### src/rtl/ldl_crc32_pkg.sv
// Shared constants, state type and byte-step helper for the Ethernet FCS checker.
// Register form is non-reflected; each byte enters LSB first, as on the wire.
package ldl_crc32_pkg;

  localparam logic [31:0] CRC32_INIT    = 32'hFFFF_FFFF;
  localparam logic [31:0] CRC32_RESIDUE = 32'hC704_DD7B;
  localparam logic [31:0] CRC32_POLY    = 32'h04C1_1DB7;

  typedef enum logic {
    IDLE,
    FRAME
  } crc_chk_state_t;

  function automatic logic [31:0] crc32_byte(
    input logic [31:0] c,
    input logic [7:0]  b
  );
    logic [31:0] r;
    r = c;
    for (int i = 0; i < 8; i++) begin
      r = {r[30:0], 1'b0} ^ ((r[31] ^ b[i]) ? CRC32_POLY : 32'h0);
    end
    return r;
  endfunction

endpackage

### src/rtl/LDL_crc32_dn.sv
// Combinational multi-byte CRC32 step; lane NUM-1 goes first.
// bnum limits the bytes consumed from lane NUM-1 downward; 0 means all lanes.
module LDL_crc32_dn
  import ldl_crc32_pkg::*;
#(
  parameter int NUM = 4
) (
  input  logic [NUM-1:0][7:0]     data,
  input  logic [$clog2(NUM)-1:0]  bnum,
  input  logic [31:0]             crc_in,
  output logic [31:0]             crc_out
);

  logic [31:0] acc;

  always_comb begin
    acc = crc_in;
    for (int l = NUM - 1; l >= 0; l--) begin
      if (bnum == '0 || (NUM - 1 - l) < int'(bnum)) begin
        acc = crc32_byte(acc, data[l]);
      end
    end
    crc_out = acc;
  end

endmodule

### config.mk
export PLATFORM = ihp-sg13g2
export DESIGN_NAME = LDL_crc32_dn
export DESIGN_NICKNAME = d
export VERILOG_FILES = /design/src/rtl/ldl_crc32_pkg.sv /design/src/rtl/LDL_crc32_dn.sv
export SDC_FILE = /design/constraint.sdc
export NUM_CORES = 1
export LEC_CHECK = 0
export ABC_AREA = 1
export BUFFER_PORTS_ARGS = -buffer_cell sg13g2_buf_2
export CAP_MARGIN = 20
export CORE_ASPECT_RATIO = 0.9
export CORE_MARGIN = 22
export CORE_UTILIZATION = 62
export DETAILED_ROUTE_END_ITERATION = 12
export PLACE_DENSITY_LB_ADDON = 0.08
export REMOVE_ABC_BUFFERS = 1
export SLEW_MARGIN = 20
export SYNTH_ARGS = -nofsm -noshare
export SYNTH_HDL_FRONTEND = slang
export SYNTH_SLANG_ARGS = --single-unit
### constraint.sdc
create_clock -name vclk -period 5.6
set_input_delay 1.12 -clock vclk [all_inputs]
set_output_delay 1.12 -clock vclk [all_outputs]
set_load 0.02 [all_outputs]
==> results of run 1 <==
[per-stage QoR]
stage	hold slack, ns	utilization (%)
finish	2.60	74.2
global placement	2.59	71.1
global route	2.64	74.2
detailed placement	2.60	71.1
CTS	2.60	71.1
floorplan	2.58	-
[final cells by class]
cell class	count	area [um2]
fillers	751	3460
multi-input cells	780	7900
repair buffers	203	1690
inverters	66	367
[critical path, delay by kind of cell]
kind                      cells  cell delay [ns]
xor gates and xnor gates      2             0.27
buffers and inverters         5             0.56
and+or+nand+nor              25             2.33
[synthesized netlist by cell type (all sizes together)]
library cell  count  area (um2)
nand3b            3        38.1
xor2             39         566
a221oi            1        14.5
xnor2           179        2600
nand2           292        2250
nand4             1        10.9
nand3           119        1080
a21o              5        63.5
inv              66         365
mux2              1        18.1
buf              22         192
a21oi            35         318
nor2b             7        63.5
a22oi             2        21.7
o21ai            53         481
nor2             24         181
nand2b           19         172
[repair_timing]
| item | CTS | global route |
|---|---|---|
| setup buffers | 0 | 48 |
| setup endpoints to repair | 0 | 30 |
| gates resized for setup | 0 | 11 |
[path summary, 6_finish.rpt]
kind / startpoint / endpoint / depth (start not counted)
max: data[27] / crc_out[11] / 32
min: bnum[1] / crc_out[15] / 5
[cell families (layout without fill, tap and decap cells)]
| logic type | count (synthesis) | count (layout) |
|---|---|---|
| simple gates | 465 | 465 |
| xor+xnor | 218 | 218 |
| compound gates | 96 | 96 |
| buf+inv | 88 | 269 |
| mux | 1 | 1 |
[layer usage]
metal / global-route usage, % / vias to the layer above
Metal5: 0 / -
Metal4: 0.142 / 8
Metal3: 19.5 / 322
Metal2: 28.9 / 2773
Metal1: - / 3115
==> results.sh, run 1 <==
export IMPL_outcome="finished clean"
export IMPL_dp_cells=1001
export IMPL_rows=29
export IMPL_core_um2=13400
export IMPL_seqCellArea_um2=0
export IMPL_vias=6218
export IMPL_wl_metal2_um=11900
export IMPL_cp_common_cell="nand2_1"
export IMPL_port_buffers=98
export IMPL_io_pins=98
export IMPL_layout_drive_gt1_share_pct=15.1
export IMPL_tightest_slew_ns=0.362
export IMPL_start_util_pct=62.9
export IMPL_final_max_slew_viol_count=0
export IMPL_worstSetupPathType="in2out"
export IMPL_cp_max_fo=6
export IMPL_yosysUniqueCellTypes=23
export IMPL_finalSetupViolCount=0
export IMPL_synth_comb_area_leader="simple AND/OR/NAND/NOR gates"
export IMPL_drtPass1Iterations=4
export IMPL_die_area_um2=25800
export IMPL_hold_violations=0
export IMPL_ant_nets=0
export IMPL_ctsHoldBuffers=0
export IMPL_worstPathArrival_ns=4.28
export IMPL_rsz0062_at_grt="yes"
export IMPL_max_freq_mhz=185
export IMPL_nets=1117
export IMPL_gp_congestion=0.514
export IMPL_fin_cells=1049
export IMPL_die_h_um=155
export IMPL_route_metal4_wl_um=1440
export IMPL_dr_wl_metal3_um=10800
export IMPL_seq_cells=0
export IMPL_n_clock_buffer=0
export IMPL_top_layer_used="Metal5"
export IMPL_timing_setup_tns_ns=0
export IMPL_num_antenna_cells=0
export IMPL_syn_to_final_growth_pct=18.1
export IMPL_slew_headroom_pct=85.6
export IMPL_wl_um=24300
export IMPL_min_path_type="in2out"
export IMPL_slowest_delay_ns=0.14
export IMPL_pre_cts_slack_ns=0.0808
export IMPL_slowest_stage="xnor2_1"
export IMPL_synth_xor_area_share_pct=37.5
export IMPL_overflow=0
export IMPL_yosysSeqAreaShare_pct=0
export IMPL_grt_max_degree=9
export IMPL_synthCells=868
export IMPL_yosys_warnings=0
export IMPL_setup_ws_ns=0.201
export IMPL_taps=0
export IMPL_die_x_um=167
export IMPL_grt_total_usage_pct=11.9
export IMPL_final_common_cell="nand2_1"
export IMPL_period_minus_slack_ns=5.40
export IMPL_syn_area_um2=8430
export IMPL_grt_pass1_vias=5705
export IMPL_cp_end_kind="output port"
export IMPL_final_cell_mix="nand2_1, xnor2_1, nand3_1"
export IMPL_max_cap_violations=0
export IMPL_start_kind="primary input"
export IMPL_muxShareOfSynthArea_pct=0.215
export IMPL_synth_avg_cell_area_um2=9.72
export IMPL_finalCritPeriodShare_pct=96.4
export IMPL_placed_area_um2=9550
export IMPL_first_iter_violations=531
export IMPL_route_detailed_drc=0
export IMPL_final_cell_area_um2=9960
export IMPL_dpl_hpwl_um=20700
export IMPL_cp_data_required_time_ns=4.48
export IMPL_synth_compound_area_share_pct=10.6
export IMPL_grt_pass1_wl_um=36400
export IMPL_wl_per_cell_um=23.2
export IMPL_grt_antenna_before_repair=0
export IMPL_routed_via_density=5.93
export IMPL_drv_fanout=0
export IMPL_yosys_area_share_simple_pct=45.0
Power of run 1 is not shown: default switching activity piles up to over one toggle a cycle in this logic, so the estimate is an artifact.
==> inputs of run 2 (changes only) <==
--- a/config.mk
+++ b/config.mk
@@ -5,12 +5,12 @@
 export SDC_FILE = /design/constraint.sdc
 export NUM_CORES = 1
 export LEC_CHECK = 0
-export ABC_AREA = 1
+export ABC_AREA = 0
 export BUFFER_PORTS_ARGS = -buffer_cell sg13g2_buf_2
 export CAP_MARGIN = 20
 export CORE_ASPECT_RATIO = 0.9
 export CORE_MARGIN = 22
-export CORE_UTILIZATION = 62
+export CORE_UTILIZATION = 60
 export DETAILED_ROUTE_END_ITERATION = 12
 export PLACE_DENSITY_LB_ADDON = 0.08
 export REMOVE_ABC_BUFFERS = 1
==> results.sh, run 2 <==
export IMPL_outcome="finished clean"
export IMPL_ant_nets=0
export IMPL_cp_end_kind="output port"
export IMPL_syn_to_final_growth_pct=21.4
export IMPL_dpl_hpwl_um=15200
export IMPL_yosys_area_top_type="xnor2_1"
export IMPL_port_buffers=98
export IMPL_final_cell_mix="xnor2_1, buf_2, buf_1"
export IMPL_grt_pass1_vias=3934
export IMPL_grt_max_degree=9
export IMPL_fin_cells=711
export IMPL_num_antenna_cells=0
export IMPL_slowest_delay_ns=0.23
export IMPL_first_iter_violations=191
export IMPL_syn_area_um2=6520
export IMPL_synth_common_cells="xnor2_1, xor2_1, nor2_1, a21oi_1, o21ai_1"
export IMPL_dp_cells=681
export IMPL_io_pins=98
export IMPL_routed_via_density=5.52
export IMPL_yosysUniqueCellTypes=26
export IMPL_route_metal4_wl_um=584
export IMPL_netlist_area_leader_share_pct=50.8
export IMPL_ctsHoldBuffers=0
export IMPL_wl_per_cell_um=24.9
export IMPL_grt_antenna_before_repair=0
export IMPL_worstPathArrival_ns=4.32
export IMPL_vias=3922
export IMPL_cp_max_fo=5
export IMPL_hold_violations=0
export IMPL_grt_total_usage_pct=10.4
export IMPL_core_um2=10300
export IMPL_start_kind="primary input"
export IMPL_top_layer_used="Metal4"
export IMPL_gp_congestion=0.533
export IMPL_synthCells=546
export IMPL_max_cap_violations=0
export IMPL_synth_avg_cell_area_um2=11.9
export IMPL_dr_wl_metal3_um=7950
export IMPL_start_util_pct=63.1
export IMPL_worstSetupPathType="in2out"
export IMPL_n_clock_buffer=0
export IMPL_overflow=0
export IMPL_yosysSeqAreaShare_pct=0
export IMPL_yosysMostFrequentCell="xnor2_1"
export IMPL_layout_drive_gt1_share_pct=16.5
export IMPL_worstHoldStart="bnum[0]"
export IMPL_wl_um=17700
export IMPL_crit_path_start="crc_in[27]"
export IMPL_die_area_um2=22000
export IMPL_max_freq_mhz=184
export IMPL_final_max_slew_viol_count=0
export IMPL_period_minus_slack_ns=5.44
export IMPL_hold_depth=3
export IMPL_nets=779
export IMPL_seqCellArea_um2=0
export IMPL_die_x_um=154
export IMPL_drv_fanout=0
export IMPL_die_h_um=143
export IMPL_slew_headroom_pct=86.2
export IMPL_taps=0
export IMPL_grt_pass1_wl_um=26200
export IMPL_final_common_cell="xnor2_1"
export IMPL_finalCritPeriodShare_pct=97.2
export IMPL_yosys_warnings=0
export IMPL_synthTopCellsByArea="xnor2_1, xor2_1, a21oi_1"
export IMPL_cp_common_cell="xnor2_1"
export IMPL_slowest_stage="xnor2_1"
export IMPL_rows=25
export IMPL_drtPass1Iterations=4
export IMPL_min_path_type="in2out"
export IMPL_tightest_slew_ns=0.346
export IMPL_path_cells="buf_2, xnor2_1, xnor2_1, xnor2_1, buf_2, xnor2_1, xnor2_1, xnor2_1, mux2_1, xor2_1, buf_2, xnor2_1, xnor2_1, o21ai_1, xor2_1, buf_2, xor2_1, buf_1, buf_1, xnor2_1, nor2_1, a21oi_1, buf_2"
export IMPL_cp_data_required_time_ns=4.48
export IMPL_route_detailed_drc=0
export IMPL_wl_metal2_um=9170
export IMPL_finalSetupViolCount=0
export IMPL_seq_cells=0
-- run 2: layout make-up --
| cell class | count | area (um2) |
|---|---|---|
| Fill cell | 508 | 2430 |
| Inverter | 4 | 21.8 |
| Multi-Input combinational cell | 509 | 6250 |
| Timing Repair Buffer | 198 | 1640 |
-- run 2: final timing paths --
check    endpoint
max    crc_out[4]
min    crc_out[3]
-- run 2: layer usage --
layer / GRT usage (%) / up-vias
Metal4: 0 / 0
Metal1: - / 2062
Metal5: 0 / -
Metal3: 16.8 / 115
Metal2: 26.1 / 1745
-- run 2: logic make-up (layout without fill, tap and decap cells) --
kind of cell           after synthesis  count (layout)  synth area share [%]
AND/OR/NAND/NOR                    110             110                  13.4
buffers and inverters               37             202                  4.23
AO/OA/AOI/OAI                       93              93                  13.2
multiplexers                         7               7                  2.56
XOR/XNOR                           299             299                  66.6
-- run 2: critical path: cells and delay by family --
kind	cells	cell delay [ns]
XOR/XNOR	12	1.83
buffers and inverters	7	0.90
AND/OR/NAND/NOR	1	0.08
multiplexers	1	0.17
AO/OA/AOI/OAI	2	0.21
-- run 2: repair_timing --
item | CTS | global route
pin swaps | 8 | 16
setup buffers | 11 | 19
gates resized for setup | 0 | 5
hold endpoints to repair | 0 | 0
endpoints found under the setup margin | 14 | 24
-- run 2: through the flow --
stage,setup slack (ns),area (um2),util [%],TNS (ns),hold WS [ns]
global placement,-0.139,7670,74.2,-0.599,2.48
floorplan,-0.348,6270,-,-2.92,2.34
CTS,0.0683,7760,75.0,0,2.49
global route,-0.0367,7920,76.5,-0.0570,2.50
finish,0.155,7920,76.5,0,2.48
detailed placement,-0.322,7670,74.2,-1.82,2.48
Power of run 2 is left out for the same reason.
==> inputs of run 3 (changes only) <==
==> constraint.sdc (replaced) <==
create_clock -name vclk -period 5.6
set_input_delay 1.12 -clock vclk [all_inputs]
set_output_delay 1.12 -clock vclk [all_outputs]
set_load 0.01 [all_outputs]
==> results.sh, run 3 (synthesis gave the netlist of run 2 again) <==
export IMPL_metal3_usage_pct=17.4
export IMPL_grt_total_usage_pct=10.7
export IMPL_start_kind="primary input"
export IMPL_wl_per_cell_um=25.7
export IMPL_start_util_pct=63.1
export IMPL_die_h_um=143
export IMPL_slowest_stage="xnor2_1"
export IMPL_final_common_cell="xnor2_1"
export IMPL_hold_depth=3
export IMPL_route_detailed_drc=0
export IMPL_dpl_hpwl_um=15400
export IMPL_drv_fanout=0
export IMPL_n_clock_buffer=0
export IMPL_max_cap_violations=0
export IMPL_grt_use_metal4_pct=0.367
export IMPL_grt_pass1_wl_um=26800
export IMPL_final_cell_area_um2=8050
export IMPL_slew_headroom_pct=86.2
export IMPL_routed_via_density=5.69
export IMPL_fin_hold_ws_ns=2.48
export IMPL_cp_max_fo=4
export IMPL_finalCritPeriodShare_pct=98.5
export IMPL_die_x_um=154
export IMPL_grt_util_metal2_pct=26.1
export IMPL_placed_area_um2=7650
export IMPL_worstPathArrival_ns=4.40
export IMPL_grt_busiest_layer="Metal2"
export IMPL_worstHoldEndpoint="crc_out[3]"
export IMPL_nets=798
export IMPL_seq_cells=0
export IMPL_grt_antenna_before_repair=0
export IMPL_layout_drive_gt1_share_pct=15.9
export IMPL_worstHoldStart="bnum[0]"
export IMPL_gp_congestion=0.535
export IMPL_min_path_type="in2out"
export IMPL_final_cell_mix="xnor2_1, buf_2, buf_1"
export IMPL_ant_nets=0
export IMPL_dp_cells=679
export IMPL_num_antenna_cells=0
export IMPL_max_freq_mhz=181
export IMPL_timing_setup_tns_ns=0
export IMPL_taps=0
export IMPL_cp_end_kind="output port"
export IMPL_syn_to_final_growth_pct=23.4
export IMPL_period_minus_slack_ns=5.52
export IMPL_rows=25
export IMPL_overflow=0
export IMPL_final_max_slew_viol_count=0
export IMPL_first_iter_violations=406
export IMPL_tightest_slew_ns=0.347
export IMPL_seqCellArea_um2=0
export IMPL_grt_max_degree=9
export IMPL_drtPass1Iterations=5
export IMPL_ctsHoldBuffers=0
export IMPL_cp_data_required_time_ns=4.48
export IMPL_vias=4157
export IMPL_outcome="finished clean"
export IMPL_port_buffers=98
export IMPL_core_um2=10300
export IMPL_cp_common_cell="buf_1"
export IMPL_io_pins=98
export IMPL_grt_pass1_vias=4032
export IMPL_hold_violations=0
export IMPL_finalSetupViolCount=0
export IMPL_slowest_delay_ns=0.21
export IMPL_fin_cells=730
export IMPL_worstSetupPathType="in2out"
export IMPL_wl_um=18800
export IMPL_die_area_um2=22000
run 3: changes by cell type in the layout (fill, tap and decap cells not counted), sizes merged:
cell | previous run | this run
buf | 198 | 217
run 3: layer usage:
metal	part of all wire (%)	wire length, um	vias up
Metal1	-	-	2106
Metal3	44	8290	176
Metal5	0.11	21	-
Metal2	50	9410	1871
Metal4	5.7	1080	4
run 3: area by class of cell:
cell class	count	area (um2)
multi-input cells	509	6250
fillers	504	2290
repair buffers	217	1780
inverters	4	21.8
run 3: repair_timing:
action	in CTS	in global routing
endpoints found under the setup margin	9	24
setup buffers	11	40
resized for setup	0	1
pin swaps	6	20
run 3: worst max-delay path, delay by kind of cell:
kind / cells / cell delay, ns
buf+inv: 18 / 1.39
simple gates: 2 / 0.11
compound gates: 3 / 0.35
xor+xnor: 10 / 1.44
run 3: worst max-delay path by stage:
stage          cells after the start           to       start
4_1_cts                           19  crc_out[12]  crc_in[26]
5_1_grt                           33  crc_out[29]    data[24]
2_1_floorplan                     16  crc_out[11]  crc_in[31]
3_3_place_gp                      20  crc_out[12]  crc_in[28]
3_5_place_dp                      20  crc_out[12]  crc_in[28]
6_report                          33  crc_out[29]    data[24]
run 3: through the flow:
step | utilization, % | worst slack [ns]
final | 77.8 | 0.0832
after global placement | 74.0 | -0.0453
after global routing | 77.8 | -0.131
after floorplan | - | -0.290
after CTS | 74.9 | 0.0611
after detailed placement | 74.0 | -0.142
Power of run 3 is left out for the same reason.
